===== src/rtl/serial_deframer.sv =====
// Asynchronous-serial frame receiver: deframes start/data/parity/stop bits from
// the DPLL strobe stream and queues words with error flags in an FWFT FIFO.
module serial_deframer #(
    parameter int DATA_BITS  = 8,
    parameter int PARITY     = 0,
    parameter int STOP_BITS  = 1,
    parameter int FIFO_DEPTH = 4
) (
    input  logic                 clk_i,
    input  logic                 rst_n_i,
    input  logic                 clr_i,
    input  logic                 stb_i,
    input  logic                 dat_i,
    input  logic                 lock_i,
    output logic [DATA_BITS-1:0] dat_o,
    output logic                 perr_o,
    output logic                 ferr_o,
    output logic                 vld_o,
    input  logic                 rdy_i,
    output logic                 ovr_o,
    output logic                 busy_o
);

    localparam int         AW        = $clog2(FIFO_DEPTH);
    localparam int         EW        = DATA_BITS + 2;
    localparam logic [3:0] LAST_DATA = 4'(DATA_BITS - 1);
    localparam logic [3:0] LAST_STOP = 4'(STOP_BITS - 1);

    typedef enum logic [2:0] {
        S_IDLE,
        S_DATA,
        S_PAR,
        S_STOP,
        S_HUNT
    } state_t;

    state_t               state;
    logic [3:0]           cnt;
    logic [DATA_BITS-1:0] shreg;
    logic                 perr_r;
    logic                 ferr_r;
    logic                 busy_r;

    logic [EW-1:0]        mem [FIFO_DEPTH];
    logic [AW:0]          wr_ptr;
    logic [AW:0]          rd_ptr;
    logic                 ovr_r;

    logic                 full;
    logic                 empty;
    logic                 push;
    logic                 pop;
    logic                 wr_en;
    logic                 par_exp;
    logic [EW-1:0]        push_word;
    logic [EW-1:0]        head;

    always_comb begin
        par_exp   = (PARITY == 1) ? ~^shreg : ^shreg;
        push      = lock_i & stb_i & (state == S_STOP) & (cnt == LAST_STOP);
        // the last stop sample is folded in directly so the push lands on its own edge
        push_word = {perr_r, ferr_r | ~dat_i, shreg};
        empty     = (wr_ptr == rd_ptr);
        full      = (wr_ptr[AW] != rd_ptr[AW]) && (wr_ptr[AW-1:0] == rd_ptr[AW-1:0]);
        pop       = ~empty & rdy_i;
        wr_en     = push & (~full | pop) & ~clr_i;
        head      = mem[rd_ptr[AW-1:0]];
    end

    always_ff @(posedge clk_i or negedge rst_n_i) begin
        if (!rst_n_i) begin
            state  <= S_IDLE;
            cnt    <= '0;
            shreg  <= '0;
            perr_r <= 1'b0;
            ferr_r <= 1'b0;
            busy_r <= 1'b0;
        end else if (clr_i) begin
            state  <= S_IDLE;
            cnt    <= '0;
            shreg  <= '0;
            perr_r <= 1'b0;
            ferr_r <= 1'b0;
            busy_r <= 1'b0;
        end else if (!lock_i) begin
            state  <= S_IDLE;
            busy_r <= 1'b0;
        end else if (stb_i) begin
            case (state)
                S_IDLE: begin
                    if (!dat_i) begin
                        state  <= S_DATA;
                        cnt    <= '0;
                        perr_r <= 1'b0;
                        ferr_r <= 1'b0;
                        busy_r <= 1'b1;
                    end
                end
                S_DATA: begin
                    shreg <= {dat_i, shreg[DATA_BITS-1:1]};
                    if (cnt == LAST_DATA) begin
                        cnt   <= '0;
                        state <= (PARITY != 0) ? S_PAR : S_STOP;
                    end else begin
                        cnt <= cnt + 4'd1;
                    end
                end
                S_PAR: begin
                    perr_r <= (dat_i != par_exp);
                    state  <= S_STOP;
                end
                S_STOP: begin
                    if (!dat_i) begin
                        ferr_r <= 1'b1;
                    end
                    if (cnt == LAST_STOP) begin
                        cnt    <= '0;
                        state  <= (ferr_r | ~dat_i) ? S_HUNT : S_IDLE;
                        busy_r <= ferr_r | ~dat_i;
                    end else begin
                        cnt <= cnt + 4'd1;
                    end
                end
                S_HUNT: begin
                    if (dat_i) begin
                        state  <= S_IDLE;
                        busy_r <= 1'b0;
                    end
                end
                default: begin
                    state  <= S_IDLE;
                    busy_r <= 1'b0;
                end
            endcase
        end
    end

    always_ff @(posedge clk_i or negedge rst_n_i) begin
        if (!rst_n_i) begin
            wr_ptr <= '0;
            rd_ptr <= '0;
            ovr_r  <= 1'b0;
        end else if (clr_i) begin
            wr_ptr <= '0;
            rd_ptr <= '0;
            ovr_r  <= 1'b0;
        end else begin
            if (pop) begin
                rd_ptr <= rd_ptr + 1'b1;
            end
            if (push) begin
                if (~full | pop) begin
                    wr_ptr <= wr_ptr + 1'b1;
                end else begin
                    ovr_r <= 1'b1;
                end
            end
        end
    end

    always_ff @(posedge clk_i) begin
        if (wr_en) begin
            mem[wr_ptr[AW-1:0]] <= push_word;
        end
    end

    // storage is not reset, so the head fields are masked while empty
    assign vld_o  = ~empty;
    assign dat_o  = vld_o ? head[DATA_BITS-1:0] : '0;
    assign ferr_o = vld_o & head[DATA_BITS];
    assign perr_o = vld_o & head[DATA_BITS+1];
    assign ovr_o  = ovr_r;
    assign busy_o = busy_r;

endmodule


===== config.mk =====
export PLATFORM = asap7
export DESIGN_NAME = serial_deframer
export DESIGN_NICKNAME = d
export VERILOG_FILES = /design/src/rtl/serial_deframer.sv
export SDC_FILE = /design/constraint.sdc
export NUM_CORES = 1
export LEC_CHECK = 0
export BUFFER_PORTS_ARGS = -buffer_cell BUFx2_ASAP7_75t_R
export CAP_MARGIN = 20
export CORE_ASPECT_RATIO = 1.25
export CORE_UTILIZATION = 55
export CORNER = BC
export CTS_CLUSTER_SIZE = 40
export DETAILED_ROUTE_END_ITERATION = 10
export PLACE_DENSITY = 0.89
export SLEW_MARGIN = 20
export SYNTH_ARGS = -nofsm -noshare
export SYNTH_HDL_FRONTEND = slang
export SYNTH_SLANG_ARGS = --single-unit

===== constraint.sdc =====
# times in ps, capacitances in fF
create_clock -name clk_i -period 218 [get_ports clk_i]
set_input_delay 21.8 -clock clk_i [delete_from_list [all_inputs] [get_ports clk_i]]
set_output_delay 21.8 -clock clk_i [all_outputs]
set_load 0.5 [all_outputs]

==> results of run 1 <==
## layout make-up
| type | count | area share [%] |
|---|---|---|
| Multi-Input combinational cell | 253 | 44.27 |
| Clock inverter | 3 | 0.4077 |
| Sequential cell | 65 | 34.77 |
| Clock buffer | 12 | 2.806 |
| Timing Repair Buffer | 56 | 8.537 |
| Tie cell | 25 | 1.799 |
| Inverter | 49 | 3.573 |
| Tap cell | 80 | 3.837 |
## power breakdown
group | switching [mW] | total, mW | leakage (nW) | internal (mW)
Combinational | 0.0310 | 0.0519 | 34.0 | 0.0209
Clock | 0.171 | 0.380 | 1.64 | 0.209
Sequential | 0.00288 | 0.377 | 7.94 | 0.374
Total | 0.204 | 0.809 | 43.6 | 0.604
## registers in the layout, summed over array words and instances, names as in the netlist, 3 cells and up
register / count
mem: 40
shreg: 8
cnt: 4
rd_ptr: 3
state: 3
wr_ptr: 3
## metrics by stage
step	setup WS, ps	TNS [ps]	std cells	utilization [%]	power [mW]
after CTS	-3.319	-22.76	539	64.30	0.8081
final	-2.737	-12.49	543	64.75	0.8090
after global routing	-10.48	-92.55	543	64.75	0.8274
after detailed placement	9.612	0	514	60.85	0.4399
after floorplan	0.8687	0	417	-	0.4290
after global placement	13.39	0	514	60.85	0.4393
## critical path, stage by stage, from the launching register on
cell	delay [ps]
DFFASRHQNx1	44
BUFx3	18
XOR2x2	20
OR3x1	24
BUFx6f	17
OA21x2	15
BUFx3	12
## synth_stat cells (all sizes together)
cell	count	area (µm²)
AO22	2	0.2624
AND4	8	0.8602
XOR2	5	0.8019
TIEHI	1	0.04374
OR3	8	0.6998
OR4	4	0.4082
NAND2	59	5.161
OR5	2	0.2333
INV	49	2.158
AND5	10	1.516
NOR3	2	0.3208
AND2	22	1.925
OAI21	3	0.3499
AOI21	16	1.866
NOR2	6	0.5832
OA21	40	4.082
AO32	1	0.1166
OA211	30	3.499
XNOR2	14	2.245
DFFHQN	40	11.66
AO21	9	0.7873
AND3	3	0.2624
NAND3	1	0.1604
DFFASRHQN	25	9.477
OR2	8	0.6998
BUF	25	2.114
## cell families after synthesis
family | Yosys count | share of synthesized area, %
simple gates | 133 | 24.53
other cells | 1 | 0.08364
compound gates | 101 | 20.96
flops | 65 | 40.42
buf+inv | 74 | 8.168
xor+xnor | 19 | 5.827
## final timing paths
path,startpoint,endpoint,cells past startpoint
worst max-delay path,rd_ptr[2],dat_o[5],6
worst min-delay path,dat_i,shreg[7],2
worst max register to register,rd_ptr[2],mem[3][7],7
worst min register to register,mem[0][1],mem[0][1],1
max in group asynchronous,rst_n_i,state[2],5
min in group asynchronous,rst_n_i,shreg[7],4
## per-layer routing
layer,routed length [µm],vias to the layer above
M5,19,0
M6,0,0
M7,0,-
M1,-,1422
M4,63,20
M2,332,1953
M3,506,173
## cell usage in the layout, fill, tap and decap left out, drive strengths merged
cell type	instances
AND3	3
NOR3	2
OA211	30
DFFASRHQN	25
INV	52
OA21	40
XNOR2	14
NAND3	1
AO32	1
OR5	2
AND4	8
DFFHQN	40
AOI21	16
AND5	10
TIEHI	25
OR3	8
AO21	9
OAI21	3
XOR2	5
NAND2	59
AND2	22
NOR2	6
OR2	8
OR4	4
AO22	2
BUF	68
## timing repair
item,CTS,global route
pin swaps,1,0
cloned,1,1
setup buffers,5,2
hold buffers,4,1
setup endpoints to repair,11,11
endpoints found under the hold margin,25,2
gates resized for setup,17,4
==> results.cfg, run 1 <==
[cts]
cts_sinks = 65
cts_tree = done
htree_levels = 3
cts-root-buf = BUFx4
clock_latency_ps = 46
numCtsBuffers = 9
cts_buffer_depth = 2
clk_pin_slew_ps = 17

[sta]
finalHoldViolations = 0
relSlewSlack_pct = 80.08
fmax_mhz = 4530
rsz0062_at_grt = true
setup_viol = 8
worst_hold_slack_ps = 3.571
fin_crit_ps = 220.7
final.period_utilization_pct = 101.3
worst_slack_ps = -2.737
tightest_slew_ps = 63.74
skew_ps = 3.086
drv_slew = 0

[layout]
final_area_um2 = 60.80
drive_gt1_share_pct = 43.20
nets = 466
fillers = 445
syn_to_final_growth_pct = 16.25
multi_input_comb_area_um2 = 26.91
diodes = 0
regArea_um2 = 21.14

[worst_setup_path]
endpoint_kind = primary output
r2r_slack_ps = 10
startpoint_type = flip-flop
arrival_ps = 199
required_ps = 196
critPathKind = reg -> out
path_max_fanout = 11

[placement]
gp_congestion = 0.5447
dp.final_hpwl_um = 654.9
numPortBuffers = 19
dpl-instance-area_um2 = 57.14

[power]
p_per_area_nw_per_um2 = 13310
peakVddDrop_mv = 6.552
leakagePower_nw = 43.63

[grt]
gr-usage-m4_pct = 2.475
overflow = 0
busiest_layer = M3
grt_use_m3_pct = 19.19
track_usage_pct = 8.771
grt_pass1_wl_mm = 1.561
grt_max_degree = 22
gr-usage-m2_pct = 18.45
grt_pass1_vias = 3471

[logic_synthesis]
synth.distinct_cells = 33
synth.yosys.warnings = 1
synth.yosys.seq_area_share_pct = 40.42
synth_seq_cells = 65
syn_avg_cell_area_um2 = 0.1331
synth.cell_area_um2 = 52.30
synth_cells = 393

[floorplanning]
die-width_um = 10.72
fp-row-count = 40
start_util_pct = 55.70
num_io_pins = 20
die_y_um = 12.90
die-area_um2 = 138.3
coreArea_um2 = 93.90

[flow_run]
cap_violations = 0

[detailed_routing]
via_per_inst = 6.571
wire_per_inst_um = 1.698
first_iter_violations = 93
postRouteAntennaNets = 0
vias = 3568
wirelength_um = 922
drc = 0
dr.pass1.iters = 4

[run_status]
status = finished with violations
violations = setup timing

[min_path]
min_path_type = in -> reg
(Power assumes the default switching activity.)
==> run 2: changes to the inputs <==
Settings changed: PLACE_DENSITY 0.89 to 0.86.
Clock period 218 ps to 217 ps, I/O delays scaled along.
==> run 2 against run 1 <==
The flow still finishes with violations (setup timing). Design area is 0.50% higher. Total power rose by 4.9%. Via count rose by 2.4%. Register-to-register slack got worse by 14 ps. Cell count down 0.18%. Highest routed layer unchanged.
==> results.cfg, run 2 (synthesis results as in run 1) <==
[power]
p_sw_mw = 0.2035
p_seq_share_pct = 44.7
p_per_area_nw_per_um2 = 13890
peakVddDrop_mv = 5.117
clkPwrFrac_pct = 49.2
netSwitchingFraction_pct = 23.98
internal-power_mw = 0.6451
power_frac_comb_pct = 6.1
leakagePower_nw = 44.07

[detailed_routing]
dr.pass1.iters = 3
first_iter_violations = 52
wire_per_inst_um = 1.729
vias = 3652
postRouteAntennaNets = 0
via_per_inst = 6.738
drc = 0
wirelength_um = 937

[min_path]
hold_path.startpoint = clr_i
hold_depth = 3
min_path_type = in -> reg
hold_path_end = rd_ptr[1]

[floorplanning]
die-area_um2 = 138.3
fp-row-count = 40
coreArea_um2 = 93.90
num_io_pins = 20
start_util_pct = 55.70
die_y_um = 12.90
die-width_um = 10.72

[worst_setup_path]
critPathKind = reg -> reg
rr_startpoint = rd_ptr[1]
endpoint_kind = flip-flop
arrival_ps = 259
rr_worst_depth = 8
startpoint_type = flip-flop
cp_slowest_stage_delay_ps = 44
reg2reg_to = mem[1][5]
required_ps = 255
r2r_slack_ps = -4
path_max_fanout = 18
cpMostUsedCell = BUFx3
crit_slowest_cell = DFFASRHQNx1
path_cells = BUFx3 > BUFx3 > XNOR2x2 > AND4x1 > OR5x1 > BUFx6f > NAND2x1 > OA21x2

[grt]
grt_pass1_wl_mm = 1.549
grt_max_degree = 22
gr-usage-m2_pct = 18.13
overflow = 0
track_usage_pct = 8.700
grt_pass1_vias = 3487
grt_use_m3_pct = 19.26
busiest_layer = M3
gr-usage-m4_pct = 1.998

[cts]
cts_tree = done
numCtsBuffers = 9
cts_buffer_depth = 2
clock_latency_ps = 46
htree_levels = 3
clk_pin_slew_ps = 16
cts-root-buf = BUFx4
cts_sinks = 65

[layout]
final_area_um2 = 61.10
final_common_cell = NAND2x1
fillers = 469
layout_common_cells = NAND2x1 (56), INVx1 (47), OA21x2 (40), DFFHQNx1 (40), BUFx3 (34)
diodes = 0
nets = 464
drive_gt1_share_pct = 43.29
syn_to_final_growth_pct = 16.84
largest_reg_flops = 40
post_layout_nonfiller_instances = 542

[sta]
rsz0062_at_grt = true
fin_crit_ps = 220.7
skew_ps = 3.098
worst_slack_ps = -3.732
final.period_utilization_pct = 101.7
setup_viol = 16
fin_tns_setup_ps = -29.72
finalHoldViolations = 0
relSlewSlack_pct = 82.75
fmax_mhz = 4530
drv_slew = 0
tightest_slew_ps = 55.21

[placement]
dp_cells = 513
dp.final_hpwl_um = 655.6
numPortBuffers = 19
dpl_worst_slack_ps = 16.64
dpl-instance-area_um2 = 56.99
gp_congestion = 0.5401

[run_status]
status = finished with violations
violations = setup timing

[flow_run]
cap_violations = 0
-- run 2: critical path, delay by kind of cell (launching register included) --
kind	cells	cell delay, ps
compound gates	1	17
xor+xnor	1	24
buf+inv	3	57
flops	1	44
simple gates	3	61
-- run 2: worst max-delay path by stage --
stage / start / end / slack [ps]
2_1_floorplan: cnt[0] / mem[3][2] / -0.1
3_3_place_gp: cnt[3] / mem[3][3] / 19
3_5_place_dp: cnt[3] / mem[3][5] / 17
4_1_cts: rd_ptr[1] / dat_o[3] / -2
5_1_grt: rd_ptr[1] / dat_o[3] / -11
6_report: rd_ptr[1] / mem[1][5] / -4
-- run 2: final cells by class --
class | instances | area, µm² | area share [%]
multi-input cells | 253 | 27.02 | 44.21
flip-flops and latches | 65 | 21.14 | 34.60
repair buffers | 54 | 5.147 | 8.423
well taps | 80 | 2.333 | 3.818
inverters | 49 | 2.172 | 3.555
clock buffers | 14 | 2.056 | 3.364
tie cells | 25 | 1.094 | 1.790
clock inverters | 2 | 0.1458 | 0.2386
-- run 2: metrics by stage --
stage	power, mW	util, %	hold slack [ps]
detailed placement	0.4420	60.70	36.71
CTS	0.8477	64.46	0.2894
global route	0.8667	65.08	0.003206
finish	0.8486	65.08	1.497
floorplan	0.4309	-	4.797
global placement	0.4413	60.70	35.90
-- run 2: layer usage --
layer | wire length, µm | vias to the layer above
M1 | - | 1419
M2 | 331 | 2027
M3 | 519 | 178
M4 | 62 | 28
M5 | 23 | 0
M6 | 0 | 0
M7 | 0 | -
-- run 2: power by group through the flow --
stage          clock network [mW]  registers (mW)  logic [mW]
2_1_floorplan                   0           0.392      0.0388
3_3_place_gp                    0           0.392      0.0490
3_5_place_dp                    0           0.392      0.0496
4_1_cts                     0.417           0.379      0.0511
5_1_grt                     0.433           0.379      0.0544
6_report                    0.418           0.379      0.0520
-- run 2: timing repair --
action                     in CTS  in global routing
resized for setup              22                  6
setup buffers                   6                  1
hold buffers                    3                  1
pin swaps                       2                  1
gates cloned                    1                  1
setup endpoints to repair      10                 14
hold endpoints to repair       25                  5
